`config.mk`:
```
export PLATFORM = ihp-sg13g2
export DESIGN_NAME = serial_adder
export DESIGN_NICKNAME = d
export VERILOG_FILES = /design/src/rtl/serial_adder_pkg.sv /design/src/rtl/serial_adder_full_adder.sv /design/src/rtl/serial_adder.sv
export SDC_FILE = /design/constraint.sdc
export NUM_CORES = 1
export LEC_CHECK = 0
export BUFFER_PORTS_ARGS = -buffer_cell sg13g2_buf_2
export CAP_MARGIN = 40
export CORE_UTILIZATION = 55
export DETAILED_ROUTE_END_ITERATION = 16
export GPL_TIMING_DRIVEN = 0
export PLACE_DENSITY = 0.8
export SLEW_MARGIN = 30
export SYNTH_ARGS = -nofsm -noshare
export SYNTH_HDL_FRONTEND = slang
export SYNTH_SLANG_ARGS = --single-unit
export TNS_END_PERCENT = 30
```
`constraint.sdc`:
```
create_clock -name clk -period 2.4 [get_ports clk]
set_input_delay 0.12 -clock clk [delete_from_list [all_inputs] [get_ports clk]]
set_output_delay 0.12 -clock clk [all_outputs]
set_load 0.01 [all_outputs]
```
`src/rtl/serial_adder_pkg.sv`:
```
// Shared types and sizing helpers for the bit-serial adder.
package serial_adder_pkg;

  localparam int DEF_WIDTH = 8;

  typedef enum logic [1:0] {
    ST_IDLE = 2'd0,
    ST_RUN  = 2'd1,
    ST_DONE = 2'd2
  } state_e;

  // Bit counter width; never below 1 so the counter always exists.
  function automatic int cnt_w(input int w);
    return (w < 2) ? 1 : $clog2(w);
  endfunction

endpackage

```
`src/rtl/serial_adder_full_adder.sv`:
```
// Single combinational 1-bit full-adder cell for the serial datapath.
module full_adder (
  input  logic i_a,
  input  logic i_b,
  input  logic i_cin,
  output logic o_sum,
  output logic o_cout
);

  assign o_sum  = i_a ^ i_b ^ i_cin;
  assign o_cout = (i_a & i_b) | (i_a & i_cin) | (i_b & i_cin);

endmodule

```
`src/rtl/serial_adder.sv`:
```
// Bit-serial adder: one full-adder cell plus carry flop, LSB first over WIDTH cycles.
// Optional signed-overflow output enabled by defining SERIAL_ADDER_OVF_EN.
module serial_adder
  import serial_adder_pkg::*;
#(
  parameter int WIDTH = DEF_WIDTH
) (
  input  logic             clk,
  input  logic             rst_n,
  input  logic             start,
  input  logic [WIDTH-1:0] a,
  input  logic [WIDTH-1:0] b,
  input  logic             cin,
  output logic             busy,
  output logic             done,
  output logic [WIDTH-1:0] sum,
  output logic             cout
`ifdef SERIAL_ADDER_OVF_EN
  ,
  output logic             ovf
`endif
);

  localparam int CW = cnt_w(WIDTH);
  localparam logic [CW-1:0] LAST = CW'(WIDTH - 1);

  state_e           r_state;
  logic [WIDTH-1:0] r_a, r_b, r_sum;
  logic             r_carry, r_cout, r_busy, r_done;
  logic [CW-1:0]    r_cnt;
  logic             w_s, w_c;
`ifdef SERIAL_ADDER_OVF_EN
  logic             r_ovf;
`endif

  full_adder u_fa (
    .i_a   (r_a[0]),
    .i_b   (r_b[0]),
    .i_cin (r_carry),
    .o_sum (w_s),
    .o_cout(w_c)
  );

  always_ff @(posedge clk) begin
    if (!rst_n) begin
      r_state <= ST_IDLE;
      r_a     <= '0;
      r_b     <= '0;
      r_sum   <= '0;
      r_carry <= 1'b0;
      r_cout  <= 1'b0;
      r_cnt   <= '0;
      r_busy  <= 1'b0;
      r_done  <= 1'b0;
`ifdef SERIAL_ADDER_OVF_EN
      r_ovf   <= 1'b0;
`endif
    end else begin
      case (r_state)
        ST_IDLE, ST_DONE: begin
          r_done <= 1'b0;
          // Sum/cout stay untouched here so the previous result remains visible.
          if (start) begin
            r_a     <= a;
            r_b     <= b;
            r_carry <= cin;
            r_cnt   <= '0;
            r_busy  <= 1'b1;
            r_state <= ST_RUN;
          end else begin
            r_state <= ST_IDLE;
          end
        end
        ST_RUN: begin
          r_a     <= r_a >> 1;
          r_b     <= r_b >> 1;
          r_carry <= w_c;
          r_sum   <= {w_s, r_sum[WIDTH-1:1]};
          r_cnt   <= r_cnt + 1'b1;
          if (r_cnt == LAST) begin
            r_cout  <= w_c;
`ifdef SERIAL_ADDER_OVF_EN
            // r_carry is the carry into the MSB on this final edge.
            r_ovf   <= r_carry ^ w_c;
`endif
            r_busy  <= 1'b0;
            r_done  <= 1'b1;
            r_state <= ST_DONE;
          end
        end
        default: begin
          r_busy  <= 1'b0;
          r_done  <= 1'b0;
          r_state <= ST_IDLE;
        end
      endcase
    end
  end

  assign busy = r_busy;
  assign done = r_done;
  assign sum  = r_sum;
  assign cout = r_cout;
`ifdef SERIAL_ADDER_OVF_EN
  assign ovf  = r_ovf;
`endif

endmodule

```
==> results of run 1 <==
-- per-layer routing --
metal	GRT usage (%)	share of wire [%]	up-vias
Metal3	9.77	43	17
Metal1	-	-	761
Metal5	0	0	-
Metal2	16.9	56	548
Metal4	0	1.2	0
-- Yosys cell counts (2+ instances only) --
cell / number
a21o_1: 2
a21oi_1: 18
a21oi_2: 11
buf_1: 3
buf_8: 5
dfrbpq_1: 33
inv_1: 31
mux2_1: 15
nand2_1: 18
nand2b_1: 3
nand3_1: 7
nand3b_1: 3
nand4_1: 2
nor2_1: 2
o21ai_1: 19
-- layout make-up --
class | count | share of cell area, %
clock buffers | 9 | 3.33
clock inverters | 7 | 0.972
repair buffers | 40 | 8.80
inverters | 31 | 4.31
flip-flops and latches | 33 | 41.3
tie cells | 33 | 6.11
plain buffers | 11 | 5.32
multi-input cells | 107 | 29.9
-- sequential cells by signal, indices dropped and copies added, names as in the netlist --
name	cells
r_a	8
done	1
r_carry	1
r_state	2
r_b	8
cout	1
r_cnt	3
sum	8
busy	1
-- final timing paths --
check / startpoint / endpoint / cells past startpoint
worst max-delay path: r_state[0] / r_b[3] / 5
worst min-delay path: b[7] / r_b[7] / 3
worst max register to register: r_state[0] / r_b[3] / 5
worst min register to register: done / done / 2
-- power by group through the flow --
stage,registers (mW),clock network (mW),logic [mW]
global route,0.799,0.318,0.150
floorplan,0.802,0,0.0984
global placement,0.805,0,0.127
CTS,0.797,0.292,0.135
finish,0.797,0.287,0.135
detailed placement,0.805,0,0.133
-- kinds of logic (layout without fill, tap and decap cells) --
logic type / after synthesis / after routing / share of synthesized area [%]
AOI/OAI and AO/OA: 50 / 50 / 16.4
xor gates and xnor gates: 1 / 1 / 0.457
buffers and inverters: 42 / 98 / 11.9
DFF: 33 / 33 / 50.9
muxes: 15 / 15 / 8.58
other: 1 / 33 / 0.229
and+or+nand+nor: 41 / 41 / 11.5
-- worst max-delay path, stage by stage, from the launching register on --
cell	delay, ns
dfrbpq_1	0.24
nor2b_2	0.12
buf_8	0.10
buf_1	0.21
mux2_1	0.23
a21oi_2	0.07
-- stage by stage --
stage	cell area [um^2]	total power, mW	cells
final	3920	1.22	271
after global routing	3920	1.27	271
after CTS	3920	1.22	271
after detailed placement	3750	0.938	255
after global placement	3680	0.931	245
after floorplan	3410	0.900	215
==> Flow_metrics.wiki, run 1 <==
{| class="wikitable"
! Metric !! Value
|-
| Outcome || finished clean
|-
| Initial Util || 58.6%
|-
| Pins over their fanout limit || 0
|-
| Setup repair after global routing missed its margin || no
|-
| Endpoints failing hold || 0
|-
| Critical Path AT || 1.19 ns
|-
| Final setup violation count || 0
|-
| Worst reg2reg setup slack || 1.31 ns
|-
| GRT Resource Usage Total || 6.44%
|-
| Smallest setup slack after layout || 1.31 ns
|-
| Maximum VDD drop || 3690 uV
|-
| First-pass GRT wire length || 8650 um
|-
| Clock-pin slew reported for the worst setup and hold paths after clock tree synthesis || 0.04 ns
|-
| Number of antenna diodes || 0
|-
| Num rows || 19
|-
| Logic gate share of total power || 11.0%
|-
| Pin count of the biggest net entering global routing || 9
|-
| Switching portion of total power || 18.2%
|-
| Footprint of the multi-input gates || 0.00117 mm^2
|-
| Height of the die || 111 um
|-
| Post-DR wirelength/cell || 19.0 um
|-
| Max H-tree Level || 3
|-
| Sum of routed wire segments on Metal2 || 2870 um
|-
| Initial antenna violation count || 0
|-
| Post-synthesis register bit count || 33
|-
| Clock Root Buffer || buf_4
|-
| Via count of the first global-routing pass || 1432
|-
| Total CTS buffers || 9
|-
| Hold_buf cts || 0
|-
| Slew at the pin closest to its max-slew limit || 0.238 ns
|-
| TritonCTS clock tree || built
|-
| Top cell type's share of synthesized area || 50.9%
|-
| Well-tap cell count || 0
|-
| Sum of routed wire length over all layers || 5160 um
|-
| Unique masters post-synth || 26
|-
| Number of nets at the end of the flow || 286
|-
| Post-Place Setup Slack || 1.32 ns
|-
| Global placer's final weighted congestion || 0.466
|-
| Area growth syn-to-layout || 23.5%
|-
| Drt initial violations || 43
|-
| Max FO, Critical Path || 8
|-
| Mean cell area of the mapped netlist || 17.3 um^2
|-
| Sum of negative setup slack || 0 ns
|-
| Top_reg_cell synth || dfrbpq_1
|-
| Wire length on Metal4 || 61 um
|-
| Type of origin of the critical path || flip-flop
|-
| Full die area || 0.0123 mm^2
|-
| Crit share post-route || 45.6%
|-
| Longest Clk Path Bufs || 2
|-
| Post-synthesis instance area || 0.00317 mm^2
|-
| Fraction of final layout cells sized beyond drive strength 1 || 22.1%
|-
| Horizontal extent of the die || 111 um
|-
| Avg Vias per Cell || 4.89
|-
| Max Cap Viol || 0
|-
| Cell accounting for the most synthesized area || dfrbpq_1
|-
| Fill cell instance count of the final layout || 260
|-
| Kind of critical path || reg -> reg
|-
| Category of the worst setup path capture point || flip-flop
|-
| Pwr/cell area || 311 mW/mm^2
|-
| Post-route DRC || 0
|-
| Commonest non-fill, non-tap cell in the layout || inv_1
|-
| Number of clock sinks || 33
|-
| Routed vias || 1326
|-
| Sequential Power Share || 65.4%
|-
| Fraction of the core area covered by cells at the end of the flow || 72.4%
|-
| Io pins || 31
|-
| Area of the core region || 0.00541 mm^2
|-
| Detailed-routing iteration count for the pre-antenna-repair pass || 4
|-
| Leak || 115 nW
|-
| Most frequent cells in the layout || inv_1 (38), dfrbpq_1 (33), tiehi (33), buf_2 (31), o21ai_1 (19)
|-
| Sequential cell area || 0.00162 mm^2
|-
| Final hold slack || 0.0708 ns
|-
| Number of pins exceeding their max-slew limit in the final report || 0
|-
| Sequential area share after synthesis || 50.9%
|-
| Gate count of the mapped netlist || 183
|-
| Highest clock rate || 914 MHz
|-
| Internal power summed over all cells || 0.996 mW
|-
| Most area-consuming cells after synthesis || dfrbpq_1 (51%), mux2_1 (8.6%), o21ai_1 (5.4%), inv_1 (5.3%), a21oi_1 (5.1%)
|-
| Ys Warns || 1
|-
| Net switching power figure || 0.221 mW
|-
| Required time of the worst setup path || 2.50 ns
|-
| Sum of overflow across all layers after global routing || 0
|-
| Clock power frac || 23.5%
|-
| Metal3 Wirelength || 2220 um
|-
| Count of buffers added by post-CTS timing repair for setup || 0
|-
| Worst-skew pair later-pin latency || 0.22 ns
|-
| Quantity of gates resized following cts || 0
|-
| Tmin final || 1.09 ns
|-
| HPWL after detailed placement || 3980 um
|-
| Slew HR || 90.5%
|-
| Type of the most critical hold path || in -> reg
|-
| Remaining number of nets flagged by the antenna check after routing || 0
|-
| Number of buffer cells added on primary ports || 30
|-
| Final clock skew || 0.00544 ns
|}
No activity file was read; power rests on OpenSTA's default activity.
==> run 2, diff against run 1 <==
==> constraint.sdc (replaced) <==
create_clock -name clk -period 1.1 [get_ports clk]
set_input_delay 0.055 -clock clk [delete_from_list [all_inputs] [get_ports clk]]
set_output_delay 0.055 -clock clk [all_outputs]
set_load 0.01 [all_outputs]
==> run 2 against run 1 <==
Net effect:
- global-route usage unchanged
- sequential power up 120%
- worst hold slack got worse by 0.066 ns
- utilization increased by 0.10 points
- non-clock buffer count did not move
- design area up 0.14%
- combinational power grew 120%
- sequential share of layout area is 0.057 points lower
- count of clock-buffer cells in the layout did not move
- maximum frequency up 9.2%
- critical path depth stayed put
==> Flow_metrics.wiki, run 2 (synthesis gave the netlist of run 1 again) <==
{| class="wikitable"
! Metric !! Value
|-
| Number of gates on the worst path with buffers counted || 5
|-
| Worst R2R Start || r_state[0]
|-
| Final setup violation count || 0
|-
| Leak || 115 nW
|-
| Type of origin of the critical path || flip-flop
|-
| Well-tap cell count || 0
|-
| Clock Root Buffer || buf_4
|-
| Height of the die || 111 um
|-
| Peak per-stage delay on the critical path || 0.24 ns
|-
| Final clock skew || 0.00742 ns
|-
| Critical Path AT || 1.10 ns
|-
| Max Cap Viol || 0
|-
| Capture instance of the worst register-to-register path || r_b[3]
|-
| Number of antenna diodes || 0
|-
| Full die area || 0.0123 mm^2
|-
| Slew HR || 90.7%
|-
| Sum of negative setup slack || 0 ns
|-
| Post-DR wirelength/cell || 19.1 um
|-
| Sequential Power Share || 65.3%
|-
| Clock-pin slew reported for the worst setup and hold paths after clock tree synthesis || 0.05 ns
|-
| Number of clock sinks || 33
|-
| Global placer's final weighted congestion || 0.466
|-
| Detailed-routing iteration count for the pre-antenna-repair pass || 4
|-
| Total CTS buffers || 9
|-
| Area of the core region || 0.00541 mm^2
|-
| HPWL after detailed placement || 3980 um
|-
| Pwr/cell area || 678 mW/mm^2
|-
| Number of nets at the end of the flow || 286
|-
| Pin count of the biggest net entering global routing || 9
|-
| Fraction of final layout cells sized beyond drive strength 1 || 23.2%
|-
| Required time of the worst setup path || 1.20 ns
|-
| Switching portion of total power || 18.2%
|-
| CP startpoint || r_state[0]
|-
| First-pass GRT wire length || 8650 um
|-
| Commonest non-fill, non-tap cell in the layout || inv_1
|-
| Maximum VDD drop || 8060 uV
|-
| Kind of critical path || reg -> reg
|-
| WP buf/inv || 2
|-
| Post-route DRC || 0
|-
| Max H-tree Level || 3
|-
| Avg Vias per Cell || 4.90
|-
| Endpoints failing hold || 0
|-
| Number of buffer cells added on primary ports || 30
|-
| Io pins || 31
|-
| Initial Util || 58.6%
|-
| Num rows || 19
|-
| Series of cell instances along the critical path || nor2b_2 -> buf_8 -> buf_2 -> mux2_1 -> a21oi_2
|-
| Longest Clk Path Bufs || 2
|-
| Most frequent cells in the layout || inv_1 (38), buf_2 (34), dfrbpq_1 (33), tiehi (33), o21ai_1 (19)
|-
| GRT Resource Usage Total || 6.44%
|-
| Net switching power figure || 0.486 mW
|-
| Clock power frac || 23.6%
|-
| Highest clock rate || 998 MHz
|-
| Sum of overflow across all layers after global routing || 0
|-
| TritonCTS clock tree || built
|-
| Fraction of the core area covered by cells at the end of the flow || 72.5%
|-
| Worst R2R Path Depth || 5
|-
| Pins over their fanout limit || 0
|-
| Remaining number of nets flagged by the antenna check after routing || 0
|-
| Count of buffers added by post-CTS timing repair for setup || 0
|-
| Max FO, Critical Path || 8
|-
| Tmin final || 1.00 ns
|-
| Slew at the pin closest to its max-slew limit || 0.233 ns
|-
| Setup repair after global routing missed its margin || no
|-
| Outcome || finished clean
|-
| Cell family with the largest share of critical-path delay || buffers and inverters
|-
| Final hold slack || 0.00438 ns
|-
| Crit share post-route || 91.1%
|-
| Total instance count after detailed placement || 255
|-
| Internal power summed over all cells || 2.18 mW
|-
| Via count of the first global-routing pass || 1432
|-
| Worst-skew pair later-pin latency || 0.22 ns
|-
| Tot Pwr || 2.66 mW
|-
| Number of pins exceeding their max-slew limit in the final report || 0
|-
| Sum of routed wire segments on Metal2 || 2890 um
|-
| Sum of routed wire length over all layers || 5170 um
|-
| Post-layout instance count excluding filler cells || 271
|-
| Metal3 Wirelength || 2240 um
|-
| Worst reg2reg setup slack || 0.1 ns
|-
| Routed vias || 1327
|-
| Wire length on Metal4 || 37 um
|-
| Area growth syn-to-layout || 23.7%
|-
| Logic gate share of total power || 11.1%
|-
| Slowest stage cell, crit path || dfrbpq_1
|-
| Category of the worst setup path capture point || flip-flop
|-
| Timing endpoint of the critical path || r_b[3]
|-
| Drt initial violations || 42
|-
| Type of the most critical hold path || in -> reg
|-
| Horizontal extent of the die || 111 um
|-
| Initial antenna violation count || 0
|}
-- run 2: cell type report --
type,count,area (um^2)
Timing Repair Buffer,40,350
Buffer,11,209
Clock buffer,9,131
Sequential cell,33,1620
Multi-Input combinational cell,107,1170
Inverter,31,169
Tie cell,33,240
Clock inverter,7,38.1
Fill cell,258,1490
-- run 2: stage by stage --
step | area, um^2 | setup slack [ns]
4_1_cts | 3920 | 0.000841
3_5_place_dp | 3750 | 0.0162
2_1_floorplan | 3410 | 0.337
6_report | 3920 | 0.0982
3_3_place_gp | 3680 | 0.267
5_1_grt | 3920 | 0.00160
-- run 2: worst register-to-register path, stage delays in order (launching register included) --
cell and delay, ns:
dfrbpq_1 0.24, nor2b_2 0.12, buf_8 0.10, buf_2 0.15
mux2_1 0.20, a21oi_2 0.07
-- run 2: routing by layer --
metal,track usage (%),vias up,share of wire [%]
Metal5,0,-,0
Metal4,0,0,0.72
Metal3,9.77,12,43
Metal2,16.9,553,56
Metal1,-,762,-
-- run 2: how the worst min path moves through the flow --
stage / slack (ns) / depth (start not counted) / endpoint / startpoint
6_report: 0.004 / 3 / r_b[7] / b[7]
5_1_grt: 0.004 / 3 / r_b[7] / b[7]
4_1_cts: 0.003 / 3 / r_b[7] / b[7]
3_5_place_dp: 0.24 / 3 / r_b[7] / b[7]
3_3_place_gp: 0.23 / 3 / r_a[7] / a[7]
2_1_floorplan: 0.16 / 2 / r_a[7] / a[7]
-- run 2: repair_timing --
action	in CTS	in global routing
hold buffers	0	0
endpoints found under the setup margin	0	12
gates resized for setup	0	3
-- run 2: power groups by stage --
stage | Combinational (mW) | Clock, mW | Sequential [mW]
after global placement | 0.277 | 0 | 1.76
after detailed placement | 0.291 | 0 | 1.76
after floorplan | 0.215 | 0 | 1.75
after global routing | 0.329 | 0.695 | 1.74
final | 0.296 | 0.627 | 1.74
after CTS | 0.294 | 0.637 | 1.74
==> run 3, diff against run 2 <==
--- a/config.mk
+++ b/config.mk
@@ -7,10 +7,12 @@
 export LEC_CHECK = 0
 export BUFFER_PORTS_ARGS = -buffer_cell sg13g2_buf_2
 export CAP_MARGIN = 40
-export CORE_UTILIZATION = 55
+export CELL_PAD_IN_SITES_DETAIL_PLACEMENT = 1
+export CELL_PAD_IN_SITES_GLOBAL_PLACEMENT = 2
+export CORE_UTILIZATION = 38
 export DETAILED_ROUTE_END_ITERATION = 16
 export GPL_TIMING_DRIVEN = 0
-export PLACE_DENSITY = 0.8
+export PLACE_DENSITY_LB_ADDON = 0.1
 export SLEW_MARGIN = 30
 export SYNTH_ARGS = -nofsm -noshare
 export SYNTH_HDL_FRONTEND = slang
==> run 3 against run 2 <==
Net effect:
- global-route usage fell by 1.0 points
- largest cell class unchanged
- clock skew fell by 0.0059 ns
- via count grew 2.4%
- design area is 0.60% higher
- final cell count rose by 0.37%
- clock power down 0.8%
- total power about the same
- sequential power barely moved
==> Flow_metrics.wiki, run 3 (synthesis gave the netlist of run 1 again) <==
{| class="wikitable"
! Metric !! Value
|-
| Number of nets at the end of the flow || 287
|-
| Critical Path AT || 1.12 ns
|-
| Setup repair after global routing missed its margin || yes
|-
| Area growth syn-to-layout || 24.4%
|-
| Type of the most critical hold path || in -> reg
|-
| Well-tap cell count || 0
|-
| Full die area || 0.0160 mm^2
|-
| Sum of routed wire segments on Metal2 || 3060 um
|-
| Metal4 Track Usage GR || 0%
|-
| Remaining number of nets flagged by the antenna check after routing || 0
|-
| Total CTS buffers || 9
|-
| Required time of the worst setup path || 1.20 ns
|-
| First-pass GRT wire length || 9170 um
|-
| Num rows || 23
|-
| Clock-pin slew reported for the worst setup and hold paths after clock tree synthesis || 0.04 ns
|-
| Clock Root Buffer || buf_4
|-
| Outcome || finished clean
|-
| Avg Vias per Cell || 5.00
|-
| Endpoints failing hold || 0
|-
| Slew HR || 89.9%
|-
| Detailed-routing iteration count for the pre-antenna-repair pass || 6
|-
| Area of the core region || 0.00789 mm^2
|-
| Max H-tree Level || 3
|-
| Number of antenna diodes || 0
|-
| Launch point of the worst hold path || a[7]
|-
| Pwr/cell area || 674 mW/mm^2
|-
| Total cell area at the placement stage || 0.00375 mm^2
|-
| Drt initial violations || 53
|-
| Final setup violation count || 0
|-
| Worst Hold Path Cells || 3
|-
| Footprint of the multi-input gates || 0.00117 mm^2
|-
| Type of origin of the critical path || flip-flop
|-
| Number of buffer cells added on primary ports || 30
|-
| Longest Clk Path Bufs || 2
|-
| Kind of critical path || reg -> reg
|-
| Max FO, Critical Path || 8
|-
| Worst R2R Start || r_state[0]
|-
| Pins over their fanout limit || 0
|-
| Initial Util || 40.2%
|-
| Pin count of the biggest net entering global routing || 9
|-
| Final hold slack || 0.00642 ns
|-
| Number of pins exceeding their max-slew limit in the final report || 0
|-
| Final non-filler cell area || 0.00395 mm^2
|-
| Metal2 track demand over resource || 13.6%
|-
| Worst reg2reg setup slack || 0.08 ns
|-
| Most Used Layer, Global Route || Metal2
|-
| GRT Resource Usage Total || 5.39%
|-
| Sequential cell area || 0.00162 mm^2
|-
| Wire length on Metal4 || 81 um
|-
| HPWL after detailed placement || 4330 um
|-
| Sum of routed wire length over all layers || 5680 um
|-
| Tmin final || 1.02 ns
|-
| Slew at the pin closest to its max-slew limit || 0.252 ns
|-
| Worst R2R Path Depth || 6
|-
| Leak || 239 nW
|-
| TritonCTS clock tree || built
|-
| Global placer's final weighted congestion || 0.464
|-
| Crit share post-route || 92.7%
|-
| Fill cell instance count of the final layout || 570
|-
| Height of the die || 126 um
|-
| Io pins || 31
|-
| Post-DR wirelength/cell || 20.9 um
|-
| Commonest non-fill, non-tap cell in the layout || inv_1
|-
| Via count of the first global-routing pass || 1498
|-
| Fraction of the core area covered by cells at the end of the flow || 50.1%
|-
| Initial antenna violation count || 0
|-
| Worst-skew pair later-pin latency || 0.22 ns
|-
| Maximum VDD drop || 6950 uV
|-
| Highest clock rate || 981 MHz
|-
| Post-route DRC || 0
|-
| Category of the worst setup path capture point || flip-flop
|-
| Sum of negative setup slack || 0 ns
|-
| Metal3 GRT Util || 8.60%
|-
| Max Cap Viol || 0
|-
| Metal3 Wirelength || 2540 um
|-
| Capture instance of the worst register-to-register path || r_b[0]
|-
| Horizontal extent of the die || 126 um
|-
| Routed vias || 1359
|-
| Sum of overflow across all layers after global routing || 0
|-
| Most frequent cells in the layout || inv_1 (38), buf_2 (34), dfrbpq_1 (33), tiehi (33), o21ai_1 (19)
|-
| Number of clock sinks || 33
|-
| Final clock skew || 0.00153 ns
|-
| Fraction of final layout cells sized beyond drive strength 1 || 23.5%
|-
| Count of buffers added by post-CTS timing repair for setup || 0
|-
| End point of the most critical hold path || r_a[7]
|}
==> run 3: metal layers <==
metal   vias to the layer above  part of all wire (%)
Metal1                      766                     -
Metal2                      580                    54
Metal3                       13                    45
Metal4                        0                   1.4
Metal5                        -                     0
==> run 3: worst max path at each step <==
stage | from | end | slack, ns | cells past startpoint
after floorplan | r_state[0] | r_b[0] | 0.34 | 4
after global placement | r_state[0] | sum[7] | 0.23 | 4
after detailed placement | r_state[0] | r_a[4] | -0.03 | 5
after CTS | r_state[0] | r_a[5] | 0.06 | 5
after global routing | r_state[0] | r_b[0] | -0.0004 | 6
final | r_state[0] | r_b[0] | 0.08 | 6
==> run 3: final cells by class <==
type	instances	share of cell area, %
Buffer	11	5.28
Inverter	31	4.27
Clock buffer	9	3.31
Clock inverter	7	0.965
Tie cell	33	6.07
Sequential cell	33	40.9
Multi-Input combinational cell	107	29.7
Timing Repair Buffer	41	9.47
==> run 3: report_power, final <==
group / switching [mW] / internal, mW / total (mW)
Combinational: 0.148 / 0.154 / 0.302
Sequential: 0.0311 / 1.71 / 1.74
Clock: 0.304 / 0.318 / 0.622
==> run 3: repair_timing <==
action	CTS	global route
endpoints found under the hold margin	1	0
endpoints found under the setup margin	12	4
hold buffers	1	0
resized for setup	2	3
==> run 3: critical path, cell delays in order, from the launching register on <==
cell and delay [ns]:
dfrbpq_1 0.27, nand2b_2 0.08, buf_8 0.10, buf_8 0.08, buf_1 0.15, o21ai_1 0.16, a21oi_2 0.05
==> run 3: metrics by stage <==
stage	worst slack, ns	std cells	total power, mW
after global routing	-0.000426	272	2.79
after global placement	0.235	245	2.04
after CTS	0.0576	272	2.69
final	0.0804	272	2.66
after floorplan	0.337	215	1.96
after detailed placement	-0.0291	255	2.06
